File: config.mk
export PLATFORM = asap7
export DESIGN_NAME = ball_mover
export DESIGN_NICKNAME = d
export VERILOG_FILES = /design/src/rtl/ball_pkg.sv /design/src/rtl/ball_mover_axis_stepper.sv /design/src/rtl/ball_mover.sv
export SDC_FILE = /design/constraint.sdc
export NUM_CORES = 1
export LEC_CHECK = 0
export ABC_AREA = 1
export BUFFER_PORTS_ARGS = -buffer_cell BUFx2_ASAP7_75t_R
export CAP_MARGIN = 15
export CORE_ASPECT_RATIO = 1.75
export CORE_MARGIN = 2
export CORE_UTILIZATION = 40
export CORNER = TC
export CTS_BUF_LIST = BUFx8_ASAP7_75t_R
export DETAILED_ROUTE_END_ITERATION = 6
export GPL_TIMING_DRIVEN = 1
export HOLD_SLACK_MARGIN = 15.0
export PLACE_DENSITY = 0.64
export SETUP_SLACK_MARGIN = 50.0
export SLEW_MARGIN = 0
export SYNTH_ARGS = -nofsm -noshare
export SYNTH_HDL_FRONTEND = slang
export SYNTH_SLANG_ARGS = --single-unit
File: constraint.sdc
# times in ps, capacitances in fF
create_clock -name clk -period 690 [get_ports clk]
set_input_delay 69 -clock clk [delete_from_list [all_inputs] [get_ports clk]]
set_output_delay 69 -clock clk [all_outputs]
set_load 2 [all_outputs]
File: src/rtl/ball_pkg.sv
// ball_pkg: shared types and constants for the ball motion engine.
//   ball_state_t : FSM state encoding (IDLE, MOVE, LOST)
//   DIR_INC      : direction flag value for an increasing coordinate
//   DIR_DEC      : direction flag value for a decreasing coordinate
package ball_pkg;

    typedef enum logic [1:0] {
        IDLE = 2'd0,
        MOVE = 2'd1,
        LOST = 2'd2
    } ball_state_t;

    localparam logic DIR_INC = 1'b1;
    localparam logic DIR_DEC = 1'b0;

endpackage

File: src/rtl/ball_mover_axis_stepper.sv
// axis_stepper: combinational next-position / next-direction logic for one
// axis of the ball. Holds no state; the registers live in ball_mover.
//
// Parameters: W (coordinate width), MAX (largest legal coordinate, inclusive),
//             STEP (pixels moved per step).
// Ports:
//   pos      in  W   current coordinate
//   dir      in  1   current direction (DIR_INC / DIR_DEC)
//   flip     in  1   reverse the direction before stepping
//   step_en  in  1   advance the coordinate this cycle
//   next_pos out W   coordinate after this cycle
//   next_dir out 1   direction after this cycle
//   hit_lo   out 1   step clamped at 0 (low wall reflection)
//   hit_hi   out 1   step clamped at MAX (high wall reflection)
module axis_stepper
    import ball_pkg::*;
#(
    parameter int W    = 8,
    parameter int MAX  = 159,
    parameter int STEP = 1
) (
    input  logic [W-1:0] pos,
    input  logic         dir,
    input  logic         flip,
    input  logic         step_en,
    output logic [W-1:0] next_pos,
    output logic         next_dir,
    output logic         hit_lo,
    output logic         hit_hi
);

    // One extra bit so pos+STEP can exceed MAX without wrapping.
    localparam logic [W:0] STEP_EXT = (W+1)'(STEP);
    localparam logic [W:0] MAX_EXT  = (W+1)'(MAX);

    logic         eff_dir;
    logic [W:0]   sum;

    assign eff_dir = dir ^ flip;
    assign sum     = {1'b0, pos} + STEP_EXT;

    always_comb begin
        next_pos = pos;
        next_dir = eff_dir;
        hit_lo   = 1'b0;
        hit_hi   = 1'b0;
        if (step_en) begin
            if (eff_dir == DIR_INC) begin
                if (sum > MAX_EXT) begin
                    next_pos = W'(MAX);
                    next_dir = DIR_DEC;
                    hit_hi   = 1'b1;
                end else begin
                    next_pos = sum[W-1:0];
                end
            end else begin
                if ({1'b0, pos} < STEP_EXT) begin
                    next_pos = '0;
                    next_dir = DIR_INC;
                    hit_lo   = 1'b1;
                end else begin
                    next_pos = pos - W'(STEP);
                end
            end
        end
    end

endmodule

File: src/rtl/ball_mover.sv
// ball_mover: ball motion engine. Holds the ball at the serve position until
// launched, then steps X and Y on each enable tick, reflecting off the left,
// right and top walls and applying flip requests from the collision logic.
// A bottom-edge hit produces a one-cycle lost pulse and a return to serve.
//
// Compile option: define BALL_BOTTOM_WALL_EN to make the bottom edge reflect
// like the other walls (lost is then never asserted).
//
// Ports:
//   clk     in  1    system clock
//   resetn  in  1    asynchronous active-low reset
//   enable  in  1    movement tick (one step per pulse)
//   launch  in  1    serve request, honoured in IDLE
//   flip_x  in  1    reverse X direction
//   flip_y  in  1    reverse Y direction
//   x       out X_W  ball X
//   y       out Y_W  ball Y
//   x_du    out 1    X direction, 1 = right
//   y_du    out 1    Y direction, 1 = down
//   moving  out 1    high in MOVE
//   lost    out 1    one-cycle pulse after a bottom-edge hit
module ball_mover
    import ball_pkg::*;
#(
    parameter int X_W    = 8,
    parameter int Y_W    = 7,
    parameter int X_MAX  = 159,
    parameter int Y_MAX  = 119,
    parameter int X_INIT = 80,
    parameter int Y_INIT = 100,
    parameter int STEP   = 1
) (
    input  logic           clk,
    input  logic           resetn,
    input  logic           enable,
    input  logic           launch,
    input  logic           flip_x,
    input  logic           flip_y,
    output logic [X_W-1:0] x,
    output logic [Y_W-1:0] y,
    output logic           x_du,
    output logic           y_du,
    output logic           moving,
    output logic           lost
);

    ball_state_t    state;

    logic [X_W-1:0] x_next;
    logic [Y_W-1:0] y_next;
    logic           x_du_next;
    logic           y_du_next;
    logic           x_hit_lo, x_hit_hi;
    logic           y_hit_lo, y_hit_hi;

    axis_stepper #(.W(X_W), .MAX(X_MAX), .STEP(STEP)) u_axis_x (
        .pos      (x),
        .dir      (x_du),
        .flip     (flip_x),
        .step_en  (enable),
        .next_pos (x_next),
        .next_dir (x_du_next),
        .hit_lo   (x_hit_lo),
        .hit_hi   (x_hit_hi)
    );

    axis_stepper #(.W(Y_W), .MAX(Y_MAX), .STEP(STEP)) u_axis_y (
        .pos      (y),
        .dir      (y_du),
        .flip     (flip_y),
        .step_en  (enable),
        .next_pos (y_next),
        .next_dir (y_du_next),
        .hit_lo   (y_hit_lo),
        .hit_hi   (y_hit_hi)
    );

    // Wall hits other than the bottom one are fully handled inside the steppers.
`ifdef BALL_BOTTOM_WALL_EN
    logic unused_hits;
    assign unused_hits = x_hit_lo ^ x_hit_hi ^ y_hit_lo ^ y_hit_hi;
`else
    logic unused_hits;
    assign unused_hits = x_hit_lo ^ x_hit_hi ^ y_hit_lo;
`endif

    always_ff @(posedge clk or negedge resetn) begin
        if (!resetn) begin
            state  <= IDLE;
            x      <= X_W'(X_INIT);
            y      <= Y_W'(Y_INIT);
            x_du   <= DIR_INC;
            y_du   <= DIR_DEC;
            moving <= 1'b0;
            lost   <= 1'b0;
        end else begin
            lost <= 1'b0;
            case (state)
                IDLE: begin
                    if (launch) begin
                        state  <= MOVE;
                        moving <= 1'b1;
                    end
                end
                MOVE: begin
                    // X always takes the stepper result, even on a bottom-corner loss.
                    x    <= x_next;
                    x_du <= x_du_next;
`ifdef BALL_BOTTOM_WALL_EN
                    y    <= y_next;
                    y_du <= y_du_next;
`else
                    if (y_hit_hi) begin
                        y      <= Y_W'(Y_MAX);
                        state  <= LOST;
                        moving <= 1'b0;
                        lost   <= 1'b1;
                    end else begin
                        y    <= y_next;
                        y_du <= y_du_next;
                    end
`endif
                end
                LOST: begin
                    state <= IDLE;
                    x     <= X_W'(X_INIT);
                    y     <= Y_W'(Y_INIT);
                    x_du  <= DIR_INC;
                    y_du  <= DIR_DEC;
                end
                default: begin
                    state <= IDLE;
                end
            endcase
        end
    end

endmodule

==> flow_metrics.py, run 1 <==
metrics = {
    "worst_setup_path": {
        "slowest_delay_ps": 89,
        "setup.worst_path.end_class": "output port",
        "crit_required_ps": 621,
        "critPathArrivalTime_ps": 207,
        "cpLargestDelayFamily": "flip-flops",
        "rr_endpoint": "x[2]$_DFFE_PN0P_",
        "critPathCapture": "y[3]",
        "slowest_stage": "DFFASRHQNx1",
        "cp_cell_sequence": "INVx1 -> BUFx2",
        "critPathLaunch": "y[3]$_DFFE_PN0P_",
        "cp_num_buf_inv": 2,
        "r2r-start": "x[0]$_DFFE_PN0P_",
        "critPathLaunchType": "flop",
        "reg2reg_slack_ps": 419,
        "critPathMaxFanout": 6,
        "crit_cells": 2,
        "setup.worst_path.class": "flop to output port",
        "r2r_cells": 7,
    },
    "clocking": {
        "cts_buffers": 3,
        "root_buffer": "BUFx8",
        "cts_tree": "done",
        "ctsHoldBuffers": 0,
        "clkTransAtPathRegs_ps": 16,
        "htreeDepth": 1,
        "clkSinkCount": 21,
        "clk_path_buf_depth": 2,
        "clk_latency_ps": 46,
        "post-cts-setup-buffers": 0,
        "cts_resized": 0,
    },
    "placed_design": {
        "place.gp.congestion": 0.5093,
        "dp_hpwl_um": 429.3,
        "io_buffers": 24,
    },
    "synthesis": {
        "postSynthCellCount": 201,
        "synthAdderAreaFrac": 0,
        "synth-compound-area-share": 0.2241,
        "ys_warn_count": 1,
        "async_reset_ff_frac": 1.000,
        "synthFlopType": "DFFASRHQNx1",
        "seq_area_frac_synth": 0.2998,
        "synth-seq-cells": 21,
        "synthesis.area_um2": 26.55,
        "yosys.cell_types.count": 29,
        "synth_area_per_cell_um2": 0.1321,
        "synth-simple-area-share": 0.3004,
        "yosys.area_share.xor_xnor": 0.07853,
        "synth_comb_area_leader": "simple AND/OR/NAND/NOR gates",
    },
    "layout": {
        "nNetsFinal": 251,
        "area_growth_pct": 17.90,
        "finish.utilization": 0.4872,
        "diodes": 0,
        "drive_above_1_share": 0.3402,
        "most-common-layout-cells": "24 x INVx1, 24 x BUFx2, 21 x OAI21x1, 21 x DFFASRHQNx1, 21 x TIEHIx1",
    },
    "floorplanning": {
        "die-area_um2": 150.1,
        "die_x_um": 10.16,
        "core-area_um2": 64.25,
        "rows": 39,
        "start_util": 0.4132,
        "die_y_um": 14.78,
        "ios": 25,
    },
    "pwr": {
        "leakagePower_nw": 20.65,
        "switching_power_mw": 0.1553,
        "power.share.clock": 0.089,
        "comb_power_share": 0.642,
        "sw_frac_of_total": 0.4981,
        "max-vdd-ir-drop_uv": 1668,
        "pwr_density_cell_nw_per_um2": 9960,
        "p_seq_frac": 0.268,
        "intPower_mw": 0.1565,
    },
    "detailed_routing": {
        "wl_m3_um": 304,
        "routed_wl_um": 516,
        "wl_per_cell_um": 1.602,
        "drt_iter0_markers": 35,
        "dr_wl_m4_um": 27,
        "routed_via_density": 5.317,
        "wl_m2_um": 163,
        "antenna_left": 0,
        "drc": 0,
        "via_count": 1712,
        "firstDrtPassIters": 2,
    },
    "timing": {
        "fin_skew_ps": 1.729,
        "hold_violations": 0,
        "clock.fmax_mhz": 3621,
        "rsz0062_at_grt": "no",
        "drv_slew": 0,
        "setup-violations-final": 0,
        "tightest_slew_ps": 111.0,
        "fin_crit_sh": 0.4002,
        "fin_tns_setup_ps": 0,
        "maxSlewHeadroom": 0.6531,
        "min_period_ps": 276.2,
    },
    "run_status": {
        "status": "finished clean",
    },
    "min_path": {
        "hp-class": "input pin to async pin",
    },
    "run": {
        "maxCapViolCount": 0,
    },
    "grt": {
        "grt_pass1_vias": 1761,
        "grt_max_degree": 22,
        "grt_pass1_wl_um": 843,
        "grt.overflow.total": 0,
        "grt_usage": 0.04451,
    },
}
[metal layers]
layer	global-route usage	part of all wire
M7	0	0
M2	0.07584	0.32
M3	0.1090	0.59
M6	0	0
M4	0.01156	0.052
M5	0.01603	0.041
[registers in the layout, summed over array words and instances, names as in the netlist]
register	flops
y	7
lost	1
y_du	1
state	2
moving	1
x	8
x_du	1
[power groups by stage]
stage	Sequential [mW]	Clock [mW]	Combinational (mW)
6_report	0.0837	0.0278	0.200
5_1_grt	0.0855	0.0294	0.212
4_1_cts	0.0840	0.0282	0.203
3_5_place_dp	0.0848	0	0.202
3_3_place_gp	0.0846	0	0.202
2_1_floorplan	0.0778	0	0.182
[worst reg2reg max path: stages (launching register included)]
cell         delay (ps)
DFFASRHQNx1          86
NAND2x2              37
NOR3x2               28
NAND3x2              30
NOR2x2               19
AOI21x1              25
INVx2                16
OAI21x1              14
[cell type report]
cell class	instances	area [um^2]
Fill cell	368	32.95
Inverter	35	1.808
Multi-Input combinational cell	139	16.01
Timing Repair Buffer	24	1.750
Tie cell	21	0.9185
Tap cell	78	2.274
Sequential cell	21	7.961
Clock buffer	3	0.5249
Clock inverter	1	0.05832
[cell families (layout without fill, tap and decap cells)]
family	Yosys count	in the layout
compound gates	54	54
xor+xnor	13	13
buf+inv	40	63
flops	21	21
other cells	1	21
simple gates	72	72
[Yosys cell counts, drive strengths merged (3+ instances only)]
library cell,count,share of area
NOR2,26,0.10
DFFASRHQN,21,0.30
AOI21,14,0.062
NAND2,22,0.081
OAI21,21,0.092
NAND3,4,0.034
OA21,6,0.023
INV,35,0.068
AND3,3,0.014
XOR2,12,0.072
OR3,4,0.013
AND2,9,0.030
BUF,5,0.027
AO21,11,0.036
[metrics by stage]
step	instance area (um^2)	cells	total power [mW]	worst slack, ps	hold WS, ps
6_report	31.30	322	0.3118	413.8	35.47
5_1_grt	31.30	322	0.3264	405.6	37.81
4_1_cts	31.30	322	0.3153	413.0	37.71
3_5_place_dp	30.72	318	0.2872	411.9	57.31
3_3_place_gp	30.72	318	0.2864	414.6	56.40
2_1_floorplan	27.43	221	0.2599	435.2	42.33
[worst min-delay path by stage]
stage                             from                  to  slack, ps  cells past startpoint
global route                    resetn    y[3]$_DFFE_PN0P_         38                      1
finish                          resetn    y[3]$_DFFE_PN0P_         35                      1
CTS                             resetn    y[3]$_DFFE_PN0P_         38                      1
detailed placement  moving$_DFFE_PN0P_  moving$_DFFE_PN0P_         57                      1
floorplan                       resetn    x[4]$_DFFE_PN1P_         42                      0
global placement    moving$_DFFE_PN0P_  moving$_DFFE_PN0P_         56                      1
(Power assumes the default switching activity.)
==> run 2, diff against run 1 <==
==> constraint.sdc (replaced) <==
# times in ps, capacitances in fF
create_clock -name clk -period 260 [get_ports clk]
set_input_delay 26 -clock clk [delete_from_list [all_inputs] [get_ports clk]]
set_output_delay 26 -clock clk [all_outputs]
set_load 2 [all_outputs]
==> run 2 against run 1 <==
Utilization increased by 6.4 points. Routed wire length increased by 9.9%. Via count increased by 15%. Combinational power increased to 3.5 times the previous value. Final cell count increased by 13%. Non-clock buffer count increased by 41. Largest power group unchanged.
==> flow_metrics.py, run 2 (synthesis gave the netlist of run 1 again) <==
metrics = {
    "floorplanning": {
        "die_y_um": 14.78,
        "rows": 39,
        "start_util": 0.4132,
        "die_x_um": 10.16,
        "die-area_um2": 150.1,
        "core-area_um2": 64.25,
        "ios": 25,
    },
    "clocking": {
        "htreeDepth": 1,
        "cts_buffers": 3,
        "cts_tree": "done",
        "clk_path_buf_depth": 2,
        "clk_latency_ps": 46,
        "clkSinkCount": 21,
        "clkTransAtPathRegs_ps": 16,
        "root_buffer": "BUFx8",
    },
    "layout": {
        "regMostFlops": "x",
        "drive_above_1_share": 0.4456,
        "final_common_cell": "BUFx3",
        "area_growth_pct": 33.44,
        "fillers": 407,
        "multi_input_area_um2": 16.27,
        "nNetsFinal": 292,
        "biggestRegsByFlops": "x (8), y (7), state (2)",
        "design_area_um2": 35.43,
        "most-common-layout-cells": "34 x BUFx3, 26 x BUFx2, 23 x INVx1",
        "largest_reg_flops": 8,
        "diodes": 0,
        "register_area_um2": 7.961,
    },
    "timing": {
        "fin_tns_setup_ps": 0,
        "hold_violations": 0,
        "fin_skew_ps": 1.919,
        "rsz0062_at_grt": "yes",
        "setup-violations-final": 0,
        "clock.fmax_mhz": 3961,
        "fin_crit_sh": 0.9710,
        "min_period_ps": 252.5,
        "drv_slew": 0,
        "setup_ws_ps": 7.546,
        "tightest_slew_ps": 74.96,
        "maxSlewHeadroom": 0.7657,
    },
    "grt": {
        "grt_pass1_vias": 1923,
        "grt_max_degree": 16,
        "grt_usage": 0.04791,
        "grt_pass1_wl_um": 906,
        "grt.overflow.total": 0,
    },
    "pwr": {
        "leakagePower_nw": 26.53,
        "p_seq_frac": 0.196,
        "comb_power_share": 0.729,
        "pwr_density_cell_nw_per_um2": 27120,
        "intPower_mw": 0.5137,
        "total_power_mw": 0.9609,
        "power.share.clock": 0.075,
        "switching_power_mw": 0.4472,
        "sw_frac_of_total": 0.4654,
        "max-vdd-ir-drop_uv": 5116,
    },
    "detailed_routing": {
        "routed_via_density": 5.416,
        "firstDrtPassIters": 2,
        "wl_per_cell_um": 1.562,
        "drt_iter0_markers": 6,
        "drc": 0,
        "antenna_left": 0,
        "via_count": 1966,
        "routed_wl_um": 567,
    },
    "placed_design": {
        "post-place-ws_ps": -5.967,
        "io_buffers": 24,
        "place.gp.congestion": 0.5189,
        "post_dp_cell_area_um2": 31.86,
        "dp_hpwl_um": 445.4,
    },
    "worst_setup_path": {
        "crit_required_ps": 288,
        "critPathArrivalTime_ps": 281,
        "critPathLaunchType": "flop",
        "setup.worst_path.end_class": "flop",
        "setup.worst_path.class": "flop to flop",
        "slowest_delay_ps": 83,
        "slowest_stage": "DFFASRHQNx1",
        "cp_cell_sequence": "NAND2x2 -> NOR3x2 -> NAND3x2 -> NOR2x2 -> AOI21x1 -> NAND2x1 -> OAI21x1",
        "critPathMaxFanout": 4,
    },
    "run_status": {
        "status": "finished clean",
    },
    "min_path": {
        "hp-class": "input pin to flop",
    },
    "run": {
        "maxCapViolCount": 0,
    },
}
## run 2: cell types whose count changed in the layout (fill, tap and decap cells not counted)
cell	delta
NAND3x2	+1
NOR3x2	+1
BUFx2	+2
BUFx3	+34
INVx1	-1
NOR3x1	-1
INVx2	+1
BUFx6f	+5
NAND3x1	-1
## run 2: cell type report
type	count	area share
multi-input cells	139	0.4593
inverters	35	0.05185
flip-flops and latches	21	0.2247
tie cells	21	0.02593
repair buffers	65	0.1580
clock inverters	1	0.001235
clock buffers	3	0.01481
well taps	78	0.06420
## run 2: power by group through the flow
stage,Combinational [mW],Clock (mW),Sequential (mW)
after global routing,0.735,0.0765,0.192
after CTS,0.655,0.0737,0.195
after detailed placement,0.596,0,0.207
after floorplan,0.486,0,0.206
final,0.701,0.0720,0.188
after global placement,0.593,0,0.206
## run 2: per-stage QoR
stage | instances | utilization | hold WS [ps]
floorplan | 221 | - | -0.6676
global placement | 331 | 0.4958 | 46.51
detailed placement | 331 | 0.4958 | 46.48
CTS | 352 | 0.5337 | 17.11
global route | 363 | 0.5514 | 18.12
finish | 363 | 0.5514 | 15.56
## run 2: path summary, 6_finish.rpt
path | from | end | slack, ps | cells after the start
setup / recovery | x[1]$_DFFE_PN0P_ | x[3]$_DFFE_PN0P_ | 8 | 7
hold reg to reg | moving$_DFFE_PN0P_ | moving$_DFFE_PN0P_ | 56 | 1
setup reg to reg | x[1]$_DFFE_PN0P_ | x[3]$_DFFE_PN0P_ | 8 | 7
min in group asynchronous | resetn | x_du$_DFFE_PN1P_ | 29 | 4
hold / removal | launch | state[0]$_DFFE_PN0P_ | 16 | 4
max in group asynchronous | resetn | y[4]$_DFFE_PN0P_ | 163 | 5
## run 2: metal layers
layer  GRT usage  vias up  wire length [um]
M1             -      776                 -
M2       0.08179     1103               180
M3        0.1204       66               341
M4       0.01129       21                26
M5       0.01409        0                19
M6             0        0                 0
M7             0        -                 0
## run 2: critical path, delay by kind of cell (launching register included)
| family | cells | cell delay (ps) |
|---|---|---|
| AOI/OAI and AO/OA | 2 | 38 |
| DFF | 1 | 83 |
| and+or+nand+nor | 5 | 113 |
## run 2: what timing repair did
item | 4_1_cts | 5_1_grt
setup buffers | 13 | 11
resized for setup | 7 | 2
setup endpoints to repair | 25 | 26
hold endpoints to repair | 21 | 0
hold buffers | 4 | 0
pin swaps | 29 | 16
==> run 3, diff against run 2 <==
--- a/config.mk
+++ b/config.mk
@@ -10,13 +10,13 @@
 export CAP_MARGIN = 15
 export CORE_ASPECT_RATIO = 1.75
 export CORE_MARGIN = 2
-export CORE_UTILIZATION = 40
+export CORE_UTILIZATION = 35
 export CORNER = TC
 export CTS_BUF_LIST = BUFx8_ASAP7_75t_R
 export DETAILED_ROUTE_END_ITERATION = 6
 export GPL_TIMING_DRIVEN = 1
 export HOLD_SLACK_MARGIN = 15.0
-export PLACE_DENSITY = 0.64
+export PLACE_DENSITY = 0.58
 export SETUP_SLACK_MARGIN = 50.0
 export SLEW_MARGIN = 0
 export SYNTH_ARGS = -nofsm -noshare
==> run 3 against run 2 <==
Final cell count up 4.4%. Global-route usage decreased by 0.29 points. Highest routed layer unchanged. Non-clock buffer count increased by 10. Largest cell class unchanged. Critical path depth unchanged. Routed wire length rose by 2.3%. Largest power group unchanged. Critical endpoint is now y_du$_DFFE_PN0P_.
==> flow_metrics.py, run 3 (synthesis gave the netlist of run 1 again) <==
metrics = {
    "detailed_routing": {
        "routed_wl_um": 580,
        "drt_iter0_markers": 16,
        "drc": 0,
        "antenna_left": 0,
        "firstDrtPassIters": 2,
        "via_count": 1954,
        "wl_per_cell_um": 1.530,
        "routed_via_density": 5.156,
    },
    "layout": {
        "biggestRegsByFlops": "x (8), y (7), state (2)",
        "final_cell_count_no_fill": 379,
        "final_common_cell": "BUFx3",
        "area_growth_pct": 39.37,
        "regMostFlops": "x",
        "finish.utilization": 0.5036,
        "drive_above_1_share": 0.4814,
        "most-common-layout-cells": "41 x BUFx3, 24 x BUFx2, 21 x OAI21x1, 21 x DFFASRHQNx1, 21 x TIEHIx1",
        "largest_reg_flops": 8,
        "nNetsFinal": 302,
        "fillers": 425,
        "diodes": 0,
    },
    "grt": {
        "grt.overflow.total": 0,
        "grt_pass1_wl_um": 929,
        "grt_max_degree": 16,
        "grt_pass1_vias": 1927,
        "grt_usage": 0.04501,
    },
    "placed_design": {
        "io_buffers": 24,
        "dp_hpwl_um": 455.9,
        "dp.cells": 340,
        "post-place-ws_ps": 0.7714,
        "place.gp.congestion": 0.5742,
    },
    "floorplanning": {
        "core-area_um2": 73.48,
        "die_x_um": 10.58,
        "die-area_um2": 164.2,
        "start_util": 0.3613,
        "die_y_um": 15.52,
        "ios": 25,
        "rows": 42,
    },
    "worst_setup_path": {
        "cpLargestDelayFamily": "flip-flops",
        "critPathLaunchType": "flop",
        "critPathMaxFanout": 3,
        "cp_num_buf_inv": 0,
        "slowest_stage": "DFFASRHQNx1",
        "critPathArrivalTime_ps": 273,
        "setup.worst_path.end_class": "flop",
        "crit_required_ps": 291,
        "setup.worst_path.class": "flop to flop",
        "cp_cell_sequence": "NOR2x2 -> NAND2x2 -> AOI21x1 -> NAND2x2 -> OAI21x1 -> AO21x1 -> NOR2x2",
        "slowest_delay_ps": 79,
    },
    "clocking": {
        "clkTransAtPathRegs_ps": 17,
        "clk_latency_ps": 46,
        "cts_buffers": 3,
        "root_buffer": "BUFx8",
        "clk_path_buf_depth": 2,
        "htreeDepth": 1,
        "cts_tree": "done",
        "clkSinkCount": 21,
    },
    "timing": {
        "maxSlewHeadroom": 0.7618,
        "drv_slew": 0,
        "whs_ps": 16.18,
        "fin_crit_sh": 0.9324,
        "min_period_ps": 242.4,
        "tightest_slew_ps": 76.22,
        "hold_violations": 0,
        "fin_tns_setup_ps": 0,
        "setup_ws_ps": 17.57,
        "setup-violations-final": 0,
        "clock.fmax_mhz": 4125,
        "rsz0062_at_grt": "yes",
        "fin_skew_ps": 2.128,
    },
    "pwr": {
        "leakagePower_nw": 28.72,
        "pwr_density_cell_nw_per_um2": 27120,
        "max-vdd-ir-drop_uv": 6574,
    },
    "min_path": {
        "hp-class": "input pin to flop",
    },
    "run_status": {
        "status": "finished clean",
    },
    "run": {
        "maxCapViolCount": 0,
    },
}
[run 3: cell count changes in the layout (fill, tap and decap cells not counted), sizes merged]
cell  before  now
BUF       68   78
[run 3: tightest hold or removal path, stage by stage]
cell     delay [ps]
BUFx2            15
AND3x1           15
INVx1            11
OAI21x1           9
[run 3: worst paths after layout]
| check | startpoint | to | slack (ps) | cells past startpoint |
|---|---|---|---|---|
| worst max-delay path | y[0]$_DFFE_PN0P_ | y_du$_DFFE_PN0P_ | 18 | 7 |
| worst min-delay path | launch | moving$_DFFE_PN0P_ | 16 | 4 |
| worst max register to register | y[0]$_DFFE_PN0P_ | y_du$_DFFE_PN0P_ | 18 | 7 |
| worst min register to register | moving$_DFFE_PN0P_ | moving$_DFFE_PN0P_ | 56 | 1 |
| max in group asynchronous | resetn | moving$_DFFE_PN0P_ | 163 | 5 |
| min in group asynchronous | resetn | x_du$_DFFE_PN1P_ | 28 | 4 |
[run 3: routing by layer]
metal  GRT usage  vias to the layer above  wire length, um
M1             -                      796                -
M2       0.07148                     1095              181
M3        0.1111                       43              351
M4       0.01038                       20               20
M5       0.02133                        0               26
M6             0                        0                0
M7             0                        -                0
[run 3: layout make-up]
type | instances | area [um^2] | share of cell area
clock buffer | 3 | 0.5249 | 0.01418
clock inverter | 1 | 0.05832 | 0.001576
inverter | 35 | 1.910 | 0.05162
multi-input combinational | 139 | 16.39 | 0.4429
sequential | 21 | 7.961 | 0.2151
tap | 84 | 2.449 | 0.06619
tie | 21 | 0.9185 | 0.02482
timing repair buffer | 75 | 6.794 | 0.1836
[run 3: what timing repair did]
action | in CTS | in global routing
hold buffers | 4 | 0
pin swaps | 24 | 12
setup endpoints to repair | 27 | 28
cloned | 0 | 0
gates resized for setup | 11 | 12
endpoints found under the hold margin | 21 | 0
setup buffers | 20 | 11
[run 3: stage by stage]
| step | total power, mW | instance area, um^2 |
|---|---|---|
| after CTS | 0.9704 | 35.65 |
| after global routing | 1.046 | 37.00 |
| after detailed placement | 0.8121 | 32.29 |
| after floorplan | 0.6921 | 27.54 |
| after global placement | 0.8113 | 32.29 |
| final | 1.004 | 37.00 |
[run 3: where the power goes]
group	internal [mW]	total, mW	switching (mW)
Clock	0.0404	0.0744	0.0340
Combinational	0.356	0.743	0.387
Sequential	0.148	0.186	0.0380
Total	0.545	1.00	0.459
